<file path="src/rtl/rom_server.sv">
// Four-line direct-mapped byte cache in front of a 32-bit backing memory.
// A hit acks one cycle after sampling and a miss acks the cycle after memack; romreq/memreq are held levels.
module rom_server (
  input  logic        clk,
  input  logic        resetn,
  input  logic        init,
  input  logic [21:0] romaddr,
  input  logic        romreq,
  output logic        romack,
  output logic [7:0]  romdata,
  output logic [19:0] memaddr,
  output logic        memreq,
  input  logic        memack,
  input  logic [31:0] memrdata,
  output logic [15:0] hitcnt,
  output logic [15:0] misscnt
);

  typedef enum logic [1:0] {IDLE, FETCH, ACK, GAP} state_t;

  state_t      state_q, state_d;
  logic        romack_q, romack_d;
  logic [7:0]  romdata_q, romdata_d;
  logic [19:0] memaddr_q, memaddr_d;
  logic        memreq_q, memreq_d;
  logic [15:0] hitcnt_q, hitcnt_d;
  logic [15:0] misscnt_q, misscnt_d;
  logic [21:0] addr_q, addr_d;
  logic [3:0]  valid_q, valid_d;
  logic [17:0] tag_q  [4];
  logic [17:0] tag_d  [4];
  logic [31:0] line_q [4];
  logic [31:0] line_d [4];

  logic [1:0]  lk_idx;
  logic [1:0]  fill_idx;
  logic        lk_hit;

  function automatic logic [7:0] byte_sel(input logic [31:0] w, input logic [1:0] s);
    return w[8*s +: 8];
  endfunction

  assign lk_idx   = romaddr[3:2];
  assign fill_idx = addr_q[3:2];
  assign lk_hit   = valid_q[lk_idx] && (tag_q[lk_idx] == romaddr[21:4]) && !init;

  always_comb begin
    state_d   = state_q;
    romack_d  = romack_q;
    romdata_d = romdata_q;
    memaddr_d = memaddr_q;
    memreq_d  = memreq_q;
    hitcnt_d  = hitcnt_q;
    misscnt_d = misscnt_q;
    addr_d    = addr_q;
    valid_d   = valid_q;
    tag_d     = tag_q;
    line_d    = line_q;

    case (state_q)
      IDLE: begin
        if (romreq) begin
          addr_d = romaddr;
          if (lk_hit) begin
            romdata_d = byte_sel(line_q[lk_idx], romaddr[1:0]);
            hitcnt_d  = (hitcnt_q == 16'hFFFF) ? hitcnt_q : hitcnt_q + 16'd1;
            romack_d  = 1'b1;
            state_d   = ACK;
          end else begin
            memaddr_d = romaddr[21:2];
            memreq_d  = 1'b1;
            misscnt_d = (misscnt_q == 16'hFFFF) ? misscnt_q : misscnt_q + 16'd1;
            state_d   = FETCH;
          end
        end
      end
      FETCH: begin
        if (memack) begin
          memreq_d          = 1'b0;
          line_d[fill_idx]  = memrdata;
          tag_d[fill_idx]   = addr_q[21:4];
          valid_d[fill_idx] = 1'b1;
          romdata_d         = byte_sel(memrdata, addr_q[1:0]);
          romack_d          = 1'b1;
          state_d           = ACK;
        end
      end
      ACK: begin
        romack_d = 1'b0;
        state_d  = GAP;
      end
      default: begin
        state_d = IDLE;
      end
    endcase

    // init overrides any fill this cycle, so a line filled under init stays invalid
    if (init) valid_d = 4'b0000;
  end

  always_ff @(posedge clk or negedge resetn) begin
    if (!resetn) begin
      state_q   <= IDLE;
      romack_q  <= 1'b0;
      romdata_q <= 8'h00;
      memaddr_q <= 20'h00000;
      memreq_q  <= 1'b0;
      hitcnt_q  <= 16'h0000;
      misscnt_q <= 16'h0000;
      addr_q    <= 22'h000000;
      valid_q   <= 4'b0000;
      tag_q     <= '{default: '0};
      line_q    <= '{default: '0};
    end else begin
      state_q   <= state_d;
      romack_q  <= romack_d;
      romdata_q <= romdata_d;
      memaddr_q <= memaddr_d;
      memreq_q  <= memreq_d;
      hitcnt_q  <= hitcnt_d;
      misscnt_q <= misscnt_d;
      addr_q    <= addr_d;
      valid_q   <= valid_d;
      tag_q     <= tag_d;
      line_q    <= line_d;
    end
  end

  assign romack  = romack_q;
  assign romdata = romdata_q;
  assign memaddr = memaddr_q;
  assign memreq  = memreq_q;
  assign hitcnt  = hitcnt_q;
  assign misscnt = misscnt_q;

endmodule
</file>
<file path="config.mk">
export PLATFORM = ihp-sg13g2
export DESIGN_NAME = rom_server
export DESIGN_NICKNAME = d
export VERILOG_FILES = /design/src/rtl/rom_server.sv
export SDC_FILE = /design/constraint.sdc
export NUM_CORES = 1
export LEC_CHECK = 0
export BUFFER_PORTS_ARGS = -buffer_cell sg13g2_buf_2
export CAP_MARGIN = 40
export CORE_ASPECT_RATIO = 1.75
export CORE_MARGIN = 20
export CORE_UTILIZATION = 50
export DETAILED_ROUTE_END_ITERATION = 10
export MAX_ROUTING_LAYER = Metal4
export PLACE_DENSITY = 0.71
export RECOVER_POWER = 50
export SLEW_MARGIN = 15
export SYNTH_ARGS = -nofsm -noshare
export SYNTH_HDL_FRONTEND = slang
export SYNTH_SLANG_ARGS = --single-unit
</file>
<file path="constraint.sdc">
create_clock -name clk -period 2.08 [get_ports clk]
set_clock_uncertainty 0.1 [all_clocks]
set_input_delay 0 -clock clk [delete_from_list [all_inputs] [get_ports clk]]
set_output_delay 0 -clock clk [all_outputs]
set_load 0.01 [all_outputs]
</file>
=== Yosys cells after proc, flatten, opt, wreduce, memory -nomap -nowiden ===
Cells that the tools add are included.

* Flip-flop bits (word level): 290
* Bits of input ports: 59
* Output and inout bits: 62

* Add/subtract/negate cells: 2
* Order comparisons: 6
* Equality and inequality tests: 9
* Shift operators: 2
* Muxes and demuxes: 35
* Bitwise operators: 6
* Reductions and logical operators: 20

{| class="wikitable"
|+ Operator list
! cell !! number
|-
| bitwise mux 128 bit || 1
|-
| 2-to-1 mux 32 bit || 3
|-
| bitwise mux 72 bit || 1
|-
| binary-select mux 32 bit (select 2 bit) || 1
|-
| demux 32 bit (select 2 bit) || 1
|-
| variable part select 32 x 6 -> 8 bit || 2
|-
| 2-to-1 mux 18 bit || 3
|-
| binary-select mux 18 bit (select 2 bit) || 1
|-
| demux 18 bit (select 2 bit) || 1
|-
| adder 16 x 1 -> 16 bit, second input constant || 2
|-
| == test 16 bit, second input constant || 2
|-
| 2-to-1 mux 8 bit || 3
|-
| AND reduction 4 bit || 5
|-
| == test 18 bit || 1
|-
| case mux 8 bit (2 select lines) || 1
|-
| 2-to-1 mux 4 bit || 3
|-
| 2-to-1 mux 1 bit || 8
|-
| != test 2 bit, second input constant || 4
|-
| AND reduction 2 bit || 4
|-
| greater-or-equal comparator 3 bit, second input constant || 2
|-
| less-than comparator 2 x 3 -> 1 bit, second input constant || 2
|-
| 2-to-1 mux 2 bit || 3
|-
| inverter 2 -> 3 bit || 2
|-
| case mux 2 bit (3 select lines) || 1
|-
| 16 further kinds || 23
|}

=== Depth between registers and ports, before layout ===
Gate-level depths: netlist of the first run.

* Depth in word-level cells: 10
* Mapped depth: 12

=== Worst setup path before layout of the first run ===
Ideal clock, no wire load.

* Kind: register to register
* From: register misscnt_q[2], in the netlist misscnt[2]
* To: register misscnt_q[13], in the netlist misscnt[13]
* Library setup time: 0.123 ns
* Data arrival time: 1.295 ns
* Slack: 0.561 ns
* Cell stages (with the launch flop): 9
* Path buffers: 1
* Clock period less this slack: 1.519 ns
* Path through: dfrbpq_1 > and4_1 > nand4_1 > nor2_2 > and4_1 > buf_1 > and4_1 > nand3_1 > xnor2_1

* Longest elaborated chain between the ends: 3
* Elaborated cells on any way between the ends: 4
* Those cells by class: 1 x add/sub; 1 x eq/ne; 1 x bitwise; 1 x reduce/logical

{| class="wikitable"
|+ Ends and longest elaborated chain
! element !! line !! RTL
|-
| start: declaration || 27 || <nowiki>logic [15:0] misscnt_q, misscnt_d;</nowiki>
|-
| start signal: assignment || 121 || <nowiki>misscnt_q <= misscnt_d;</nowiki>
|-
| parallel branches: the longest is 3 deep, another holds adder 16 x 1 -> 16 bit || -- ||
|}

Several ways; the timed one is not identified.
A chain may end at the register's enable or synchronous reset.

=== Worst setup path after layout of the first run ===
* From: register tag_q[15] (netlist bit)
* To: register state_q[0]

* Longest elaborated chain between the ends: 9

{| class="wikitable"
|+ Ends and longest elaborated chain
! element !! line !! RTL
|-
| start: declaration || 30 || <nowiki>logic [17:0] tag_q [4];</nowiki>
|-
| start signal: assignment || 124 || <nowiki>tag_q <= tag_d;</nowiki>
|-
| binary-select mux 18 bit (select 2 bit) || 45 || <nowiki>assign lk_hit = valid_q[lk_idx] && (tag_q[lk_idx] == romaddr[21:4]) && !init;</nowiki>
|-
| 2-to-1 mux 18 bit (not written as such) (2 in a row) || 45 ||
|-
| == test 18 bit || 45 ||
|-
| logical AND 1 bit (2 in a row) || 45 ||
|-
| 2-to-1 mux 2 bit || 64 || <nowiki>if (lk_hit) begin</nowiki>
|-
| 2-to-1 mux 2 bit || 62 || <nowiki>if (romreq) begin</nowiki>
|-
| case mux 2 bit (3 select lines) || 60 || <nowiki>case (state_q)</nowiki>
|-
| end signal: assignment || 115 || <nowiki>state_q <= state_d;</nowiki>
|-
| end: declaration || 21 || <nowiki>state_t state_q, state_d;</nowiki>
|}

No other way between the ends. The select of a mux whose other input is x is not followed.

==> metrics.cfg, run 1 <==
[status]
status=finished clean

[global_route]
grt_max_degree=9
track_usage_pct=11.7
antenna_found_initial=0
grt_overflow=0
grt_pass1_vias=8999
grt_pass1_wl_mm=67.1

[setup_path]
cp-start-kind=register
cpPeakStageDelay_ns=0.39
critical_path_arrival_ns=2.01
path_cells=mux4_1, xnor2_1, and2_1, nand3b_1, or4_1, buf_2, nand2_1, a22oi_1, dlygate4sd3_1
path_max_fanout=8
required_ns=2.12
crit_path_end_kind=register
crit_slowest_cell=dlygate4sd3_1
crit_family=simple AND/OR/NAND/NOR gates
path_class=register to register
critPathBufInv=2

[sta]
rsz0062_at_grt=false
relSlewSlack_pct=80.3
setup_violations=0
fmax_mhz=508
fin_crit_ns=1.97
worst_pin_slew_ns=0.495
period_share_pct=94.6
slew_violations=0
setup_tns_ns=0
hold_viol_final=0
drv_fanout=0

[clock_network]
cts_buffers=46
clock-root-buffer=buf_16
clockBufferDepth=3
cts_tree=done
worstSkewPairLatency_ns=0.26
cts_sinks=290
clkTransAtPathRegs_ns=0.02
ctsHtreeMaxLevel=3

[floorplan]
io_pins=121
num_rows=76
start_util_pct=50.9
taps=0
die-area_sq_um=68500
die_w_microns=207
core_sq_um=47700
die-height_microns=332

[synthesis]
synth_comb_area_leader=multiplexers
netlist_area_sq_um=24300
synth_xor_area_share_pct=2.63
yosys.area_share.simple_pct=5.41
synth_mux_area_share_pct=28.5
syn_avg_cell_area_sq_um=26.5
synth.distinct_cells=34
yosys_most_used_dff=dfrbpq_1
synth_nets=975
yosys_warnings=1
ys_ff_latch=290
netlist_instances=916
synth_compound_area_share_pct=1.86
ys_seq_area_share_pct=58.5

[place]
io_buffer_count=120
dp_hpwl_mm=32.6
place_area_sq_um=25800
gp_congestion=0.621

[power]
leakage_nw=1430
finalPower_mw=20.9
p_per_area_nw_per_um2=725
peakVddDrop_uv=7140

[routing]
wl_per_cell_microns=36.0
wirelength_mm=43.7
vias=8217
drtPass1Iterations=4
viasPerCell=6.77
drc_errors=0
drt-initial-drc-count=335
drtAntennaViolNets=0

[cells_and_area]
design_area_sq_um=28800
fin_nets=1271
n_antenna_cell=0
area_growth_pct=18.7
layout-drive-gt1-share_pct=11.0

[worst_hold_path]
min_path_type=input pin to register

[run]
drv_cap=0

-- what timing repair did --
action                     in CTS  in global routing
hold endpoints to repair      174                  0
setup buffers                   0                  1
gates resized for setup         0                  1
hold buffers                   55                  0
setup endpoints to repair       0                  1
-- cells in the mapped netlist, types with 2 or more instances --
cell type / number / area share, %
buf_1: 45 / 1.3
nand2_1: 26 / 0.78
nor2b_1: 9 / 0.34
buf_2: 4 / 0.15
a21o_1: 2 / 0.10
and3_1: 3 / 0.16
nor3_1: 5 / 0.19
a21oi_1: 17 / 0.63
nand3_1: 18 / 0.67
dfrbpq_1: 290 / 58
nand2b_1: 5 / 0.19
xnor2_1: 43 / 2.6
mux2_1: 268 / 20
inv_1: 14 / 0.31
or2_1: 6 / 0.22
buf_16: 3 / 0.56
buf_4: 3 / 0.18
mux4_1: 54 / 8.5
o21ai_1: 14 / 0.52
buf_8: 6 / 0.58
nand4_1: 23 / 1.0
and4_1: 8 / 0.48
nand3b_1: 2 / 0.10
nor2_1: 17 / 0.51
and2_1: 11 / 0.41
a22oi_1: 12 / 0.54
-- path summary, 6_finish.rpt --
kind / to / slack, ns / cells after the start / startpoint
min reg2reg: hitcnt[7]$_DFFE_PN0P_ / 0.19 / 1 / hitcnt[7]$_DFFE_PN0P_
max: state_q[0]$_DFFE_PN0P_ / 0.11 / 9 / tag_q[15]$_DFFE_PN0P_
min: romdata[7]$_DFFE_PN0P_ / 0.08 / 4 / romaddr[1]
max reg2reg: state_q[0]$_DFFE_PN0P_ / 0.11 / 9 / tag_q[15]$_DFFE_PN0P_
max in group asynchronous: line_q[67]$_DFFE_PN0P_ / 0.60 / 6 / resetn
min in group asynchronous: hitcnt[4]$_DFFE_PN0P_ / 0.47 / 3 / resetn
-- final cells by class --
class,count,area [sq um]
inverters,14,76.2
repair buffers,309,2960
clock buffers,50,2270
multi-input cells,551,9320
flip-flops and latches,290,14200
fillers,2179,18900
-- through the flow --
step,setup WS [ns],utilization [%],instances,hold WS [ns]
3_3_place_gp,0.0566,54.1,1108,0.0925
3_5_place_dp,0.0296,54.1,1108,0.0949
2_1_floorplan,0.561,-,916,-0.00299
5_1_grt,0.00324,60.4,1214,0.0715
4_1_cts,0.0395,60.7,1213,0.0513
6_report,0.112,60.4,1214,0.0755
-- worst register-to-register path: cells and delay by family, from the launching register on --
kind,cells,stage delay [ns]
buffers and inverters,2,0.53
muxes,1,0.20
AOI/OAI and AO/OA,1,0.06
xor gates and xnor gates,1,0.19
DFF,1,0.19
and+or+nand+nor,4,0.57
-- power by group --
| group | total (mW) | internal (mW) | switching [mW] |
|---|---|---|---|
| combinational | 3.86 | 2.48 | 1.39 |
| clock | 5.16 | 3.49 | 1.67 |
| sequential | 11.9 | 10.9 | 0.999 |
| total | 20.9 | 16.9 | 4.05 |
-- registers in the layout (all words and copies together), names as in the netlist --
signal,cells
addr_q,22
hitcnt,16
memaddr,20
misscnt,16
valid_q,4
line_q,128
memreq,1
romack,1
tag_q,72
romdata,8
state_q,2
-- cells by family (layout without fill, tap and decap cells) --
group	Yosys count	count (layout)
DFF	290	290
muxes	322	322
xor gates and xnor gates	44	44
buffers and inverters	75	373
and+or+nand+nor	139	139
AOI/OAI and AO/OA	46	46
-- placed cells by master, fill, tap and decap left out, types with 3 or more instances in the layout --
master,count
a21oi_1,17
a22oi_1,12
and2_1,11
and3_1,3
and4_1,8
buf_1,173
buf_16,50
buf_2,75
buf_8,4
dfrbpq_1,290
dlygate4sd3_1,55
inv_1,14
mux2_1,268
mux4_1,54
nand2_1,26
nand2b_1,5
nand3_1,18
nand4_1,23
nor2_1,17
nor2b_1,9
nor3_1,5
o21ai_1,14
or2_1,6
xnor2_1,43
-- metal layers --
| layer | GRT usage [%] | wire length (microns) | vias to the layer above |
|---|---|---|---|
| Metal5 | - | 0 | - |
| Metal4 | 0 | 481 | 0 |
| Metal3 | 12.4 | 18500 | 82 |
| Metal2 | 22.4 | 24800 | 3883 |
| Metal1 | - | - | 4252 |
No activity file was read; power rests on OpenSTA's default activity.
==> run 2: changes to the inputs <==
--- a/config.mk
+++ b/config.mk
@@ -9,10 +9,10 @@
 export CAP_MARGIN = 40
 export CORE_ASPECT_RATIO = 1.75
 export CORE_MARGIN = 20
-export CORE_UTILIZATION = 50
+export CORE_UTILIZATION = 58
 export DETAILED_ROUTE_END_ITERATION = 10
 export MAX_ROUTING_LAYER = Metal4
-export PLACE_DENSITY = 0.71
+export PLACE_DENSITY = 0.81
 export RECOVER_POWER = 50
 export SLEW_MARGIN = 15
 export SYNTH_ARGS = -nofsm -noshare
==> metrics.cfg, run 2 (synthesized netlist as in run 1, its figures left out) <==
[status]
status=finished clean  ; unchanged

[power]
finalPower_mw=20.6  ; was 20.9 mW
peakVddDrop_uv=7000  ; was 7140 uV
p_per_area_nw_per_um2=719  ; was 725 nW/um^2
leakage_nw=1000  ; was 1430 nW

[place]
gp_congestion=0.652  ; was 0.621
io_buffer_count=120  ; unchanged
dp_hpwl_mm=33.1  ; was 32.6 mm

[worst_hold_path]
min_path_type=input pin to register  ; unchanged

[floorplan]
die-height_microns=311  ; was 332 microns
core_sq_um=40800  ; was 47700 sq um
die_w_microns=195  ; was 207 microns
io_pins=121  ; unchanged
start_util_pct=59.6  ; was 50.9%
taps=0  ; unchanged
num_rows=70  ; was 76
die-area_sq_um=60500  ; was 68500 sq um

[routing]
viasPerCell=7.05  ; was 6.77
drtAntennaViolNets=0  ; unchanged
drc_errors=0  ; unchanged
wl_per_cell_microns=37.0  ; was 36.0 microns
vias=8570  ; was 8217
wirelength_mm=45.0  ; was 43.7 mm
wl_metal3_mm=17.7  ; was 18.5 mm
metal4_length_mm=1.04  ; was 481 microns
wl_metal2_mm=26.2  ; was 24.8 mm
drt-initial-drc-count=370  ; was 335
drtPass1Iterations=4  ; unchanged

[cells_and_area]
layout_common_cells=dfrbpq_1 (290), mux2_1 (268), buf_1 (158)  ; was dfrbpq_1 (290), mux2_1 (268), buf_1 (173)
n_antenna_cell=0  ; unchanged
top_regs=line_q (128), tag_q (72), addr_q (22)  ; unchanged
layout_commonest_cell=dfrbpq_1  ; unchanged
fin_nets=1272  ; was 1271
area_growth_pct=18.2  ; was 18.7%
layout-drive-gt1-share_pct=12.2  ; was 11.0%
largest_register_ff_count=128  ; unchanged
top_register=line_q  ; unchanged

[clock_network]
clkTransAtPathRegs_ns=0.03  ; was 0.02 ns
clockBufferDepth=3  ; unchanged
cts_buffers=46  ; unchanged
ctsHtreeMaxLevel=3  ; unchanged
cts_sinks=290  ; unchanged
worstSkewPairLatency_ns=0.30  ; was 0.26 ns
clock-root-buffer=buf_8  ; was buf_16
cts_tree=done  ; unchanged

[global_route]
grt_pass1_vias=9085  ; was 8999
grt_max_degree=9  ; unchanged
grt_pass1_wl_mm=69.0  ; was 67.1 mm
track_usage_pct=13.5  ; was 11.7%
antenna_found_initial=0  ; unchanged
grt_overflow=0  ; unchanged

[setup_path]
critical_path_arrival_ns=2.07  ; was 2.01 ns
path_class=register to register  ; unchanged
path_max_fanout=8  ; unchanged
required_ns=2.16  ; was 2.12 ns
crit_path_end_kind=register  ; unchanged
cp-start-kind=register  ; unchanged

[sta]
fin_crit_ns=1.99  ; was 1.97 ns
relSlewSlack_pct=81.2  ; was 80.3%
setup_violations=0  ; unchanged
worst_pin_slew_ns=0.472  ; was 0.495 ns
fmax_mhz=503  ; was 508 MHz
drv_fanout=0  ; unchanged
slew_violations=0  ; unchanged
rsz0062_at_grt=false  ; unchanged
period_share_pct=95.7  ; was 94.6%
setup_tns_ns=0  ; unchanged
hold_viol_final=0  ; unchanged

[run]
drv_cap=0  ; unchanged

run 2: metrics by stage:
stage	utilization, %	hold slack, ns	std cells	setup WS (ns)	area, sq um
finish	70.4	0.106	1215	0.0904	28700
CTS	70.7	0.00815	1212	0.0286	28800
detailed placement	63.3	0.0932	1105	0.101	25800
global placement	63.3	0.0895	1105	0.171	25800
global route	70.4	0.0844	1215	0.00972	28700
floorplan	-	-0.00299	916	0.561	24300
run 2: power breakdown:
| group | switching (mW) | internal [mW] | total, mW |
|---|---|---|---|
| registers | 1.02 | 10.9 | 11.9 |
| logic | 1.46 | 2.50 | 3.96 |
| clock network | 1.60 | 3.17 | 4.78 |
| total | 4.08 | 16.6 | 20.6 |
run 2: layout make-up:
class	instances	area, sq um
inverters	14	76.2
flip-flops and latches	290	14200
clock buffers	50	2070
multi-input cells	551	9320
repair buffers	310	3040
fillers	1636	12000
run 2: metal layers:
layer	part of all wire, %	vias up	GRT usage, %
Metal1	-	4257	-
Metal2	58	4147	27.3
Metal3	39	166	13.3
Metal4	2.3	0	0.0727
Metal5	0	-	-
run 2: final timing paths:
check / start / slack [ns] / endpoint / depth (start not counted)
min in group asynchronous: resetn / 0.13 / line_q[51]$_DFFE_PN0P_ / 2
max in group asynchronous: resetn / 0.79 / tag_q[47]$_DFFE_PN0P_ / 5
hold / removal: romaddr[0] / 0.11 / addr_q[0]$_DFFE_PN0P_ / 3
setup / recovery: tag_q[11]$_DFFE_PN0P_ / 0.09 / state_q[0]$_DFFE_PN0P_ / 9
setup reg to reg: tag_q[11]$_DFFE_PN0P_ / 0.09 / state_q[0]$_DFFE_PN0P_ / 9
hold reg to reg: hitcnt[7]$_DFFE_PN0P_ / 0.19 / hitcnt[7]$_DFFE_PN0P_ / 1
run 2: worst max-delay path: stages (launching register included):
cell and delay (ns):
dfrbpq_1 0.18, mux4_1 0.21, xnor2_1 0.18, nand4_1 0.15
or2_1 0.15, or4_1 0.26, buf_4 0.13, nand2_1 0.04
a22oi_1 0.07, dlygate4sd3_1 0.40
run 2: repair_timing:
action                     4_1_cts  5_1_grt
hold endpoints to repair       178        0
gates resized for setup          0        2
hold buffers                    57        0
setup endpoints to repair        0        1
setup buffers                    0        3
==> run 3: changes to the inputs <==
--- a/config.mk
+++ b/config.mk
@@ -7,12 +7,14 @@
 export LEC_CHECK = 0
 export BUFFER_PORTS_ARGS = -buffer_cell sg13g2_buf_2
 export CAP_MARGIN = 40
+export CELL_PAD_IN_SITES_DETAIL_PLACEMENT = 1
+export CELL_PAD_IN_SITES_GLOBAL_PLACEMENT = 2
 export CORE_ASPECT_RATIO = 1.75
 export CORE_MARGIN = 20
-export CORE_UTILIZATION = 58
+export CORE_UTILIZATION = 45
 export DETAILED_ROUTE_END_ITERATION = 10
 export MAX_ROUTING_LAYER = Metal4
-export PLACE_DENSITY = 0.81
+export PLACE_DENSITY_LB_ADDON = 0.1
 export RECOVER_POWER = 50
 export SLEW_MARGIN = 15
 export SYNTH_ARGS = -nofsm -noshare
==> metrics.cfg, run 3 (synthesized netlist as in run 1, its figures left out) <==
[cells_and_area]
layout_common_cells=dfrbpq_1 (290), mux2_1 (268), buf_1 (174)  ; was dfrbpq_1 (290), mux2_1 (268), buf_1 (158)
fin_nets=1284  ; was 1272
layout-drive-gt1-share_pct=11.9  ; was 12.2%
nFillCells=2972  ; was 1636
design_area_sq_um=29000  ; was 28700 sq um
area_growth_pct=19.5  ; was 18.2%
top_regs=line_q (128), tag_q (72), addr_q (22)  ; unchanged
largest_register_ff_count=128  ; unchanged
n_antenna_cell=0  ; unchanged
layout_commonest_cell=dfrbpq_1  ; unchanged
regArea_sq_um=14200  ; unchanged
multi_input_area_sq_um=9320  ; unchanged
top_register=line_q  ; unchanged

[routing]
wl_metal2_mm=27.4  ; was 26.2 mm
drtAntennaViolNets=0  ; unchanged
drtPass1Iterations=4  ; unchanged
drc_errors=0  ; unchanged
metal4_length_microns=214  ; was 1.04 mm
wirelength_mm=46.9  ; was 45.0 mm
wl_per_cell_microns=38.2  ; was 37.0 microns
drt-initial-drc-count=322  ; was 370
vias=8311  ; was 8570
wl_metal3_mm=19.3  ; was 17.7 mm
viasPerCell=6.77  ; was 7.05

[clock_network]
cts_tree=done  ; unchanged
clockBufferDepth=3  ; unchanged
ctsResizeCount=0  ; unchanged
worstSkewPairLatency_ns=0.27  ; was 0.30 ns
ctsHtreeMaxLevel=3  ; unchanged
clkTransAtPathRegs_ns=0.02  ; was 0.03 ns
cts_sinks=290  ; unchanged
clock-root-buffer=buf_16  ; was buf_8
cts_buffers=46  ; unchanged

[power]
leakage_nw=1640  ; was 1000 nW
p_per_area_nw_per_um2=723  ; was 719 nW/um^2
peakVddDrop_uv=7450  ; was 7000 uV
finalPower_mw=21.0  ; was 20.6 mW

[worst_hold_path]
min_path_type=input pin to register  ; unchanged

[sta]
holdWs_ns=0.0633  ; was 0.106 ns
setup_tns_ns=0  ; unchanged
slew_violations=0  ; unchanged
period_share_pct=94.5  ; was 95.7%
rsz0062_at_grt=false  ; unchanged
hold_viol_final=0  ; unchanged
relSlewSlack_pct=86.2  ; was 81.2%
fin_crit_ns=1.97  ; was 1.99 ns
drv_fanout=0  ; unchanged
worst_pin_slew_ns=0.346  ; was 0.472 ns
setup_violations=0  ; unchanged
fmax_mhz=509  ; was 503 MHz

[global_route]
grt_overflow=0  ; unchanged
track_usage_pct=11.5  ; was 13.5%
metal2_usage_pct=21.8  ; was 27.3%
antenna_found_initial=0  ; unchanged
grt_max_degree=9  ; unchanged
metal4_usage_pct=0  ; was 0.0727%
grt_pass1_vias=9456  ; was 9085
grt_pass1_wl_mm=71.8  ; was 69.0 mm
busiest_layer=Metal2  ; unchanged
grt_util_metal3_pct=12.5  ; was 13.3%

[setup_path]
r2r_start=tag_q[29]$_DFFE_PN0P_  ; was tag_q[11]$_DFFE_PN0P_
rrSetupSlack_ns=0.11  ; was 0.09 ns
required_ns=2.13  ; was 2.16 ns
crit_start=tag_q[29]$_DFFE_PN0P_  ; was tag_q[11]$_DFFE_PN0P_
path_max_fanout=7  ; was 8
path_class=register to register  ; unchanged
cp-endpoint=state_q[0]$_DFFE_PN0P_  ; unchanged
critical_path_arrival_ns=2.01  ; was 2.07 ns
r2r_cells=10  ; was 9
r2r_end=state_q[0]$_DFFE_PN0P_  ; unchanged
crit_path_end_kind=register  ; unchanged
cp-start-kind=register  ; unchanged

[floorplan]
io_pins=121  ; unchanged
die_w_microns=216  ; was 195 microns
taps=0  ; unchanged
start_util_pct=45.8  ; was 59.6%
die-height_microns=347  ; was 311 microns
core_sq_um=53000  ; was 40800 sq um
num_rows=80  ; was 70
die-area_sq_um=74900  ; was 60500 sq um

[place]
dp_hpwl_mm=35.2  ; was 33.1 mm
gp_congestion=0.611  ; was 0.652
place_area_sq_um=25900  ; was 25800 sq um
io_buffer_count=120  ; unchanged

[status]
status=finished clean  ; unchanged

[run]
drv_cap=0  ; unchanged

[run 3: worst max-delay path: stages, from the launching register on]
cell	delay (ns)
dfrbpq_1	0.18
mux4_1	0.20
xnor2_1	0.09
buf_2	0.12
nand4_1	0.12
or2_1	0.15
or4_1	0.23
buf_2	0.14
nand2_1	0.05
a22oi_1	0.07
dlygate4sd3_1	0.40
[run 3: timing repair]
item / CTS / global route
endpoints found under the setup margin: 0 / 1
hold buffers: 55 / 0
endpoints found under the hold margin: 173 / 0
setup buffers: 0 / 5
[run 3: final cells by class]
| class | instances | share of cell area [%] |
|---|---|---|
| Sequential cell | 290 | 49.0 |
| Multi-Input combinational cell | 551 | 32.1 |
| Timing Repair Buffer | 322 | 10.8 |
| Clock buffer | 50 | 7.81 |
| Inverter | 14 | 0.263 |
[run 3: power breakdown]
part / switching, mW / internal, mW
Sequential: 0.940 / 10.9
Combinational: 1.46 / 2.52
Clock: 1.68 / 3.49
Total: 4.08 / 16.9
[run 3: how the worst min path moves through the flow]
stage	cells after the start	startpoint	end	slack, ns
global placement	2	init	valid_q[0]$_DFFE_PN0P_	0.12
floorplan	0	resetn	addr_q[0]$_DFFE_PN0P_	-0.003
global route	3	romaddr[1]	addr_q[1]$_DFFE_PN0P_	0.05
finish	3	romaddr[1]	addr_q[1]$_DFFE_PN0P_	0.06
CTS	3	romaddr[1]	addr_q[1]$_DFFE_PN0P_	0.03
detailed placement	2	romaddr[10]	addr_q[10]$_DFFE_PN0P_	0.12
[run 3: routing by layer]
metal / vias up / part of all wire [%]
Metal5: - / 0
Metal1: 4286 / -
Metal4: 0 / 0.46
Metal2: 3987 / 58
Metal3: 38 / 41
[run 3: stage by stage]
stage                     worst slack (ns)  std cells  utilization (%)
after floorplan                      0.561        916                -
after detailed placement            0.0878       1117             49.0
after CTS                           0.0563       1222             54.9
after global routing               0.00981       1227             54.8
final                                0.115       1227             54.8
after global placement               0.110       1117             49.0
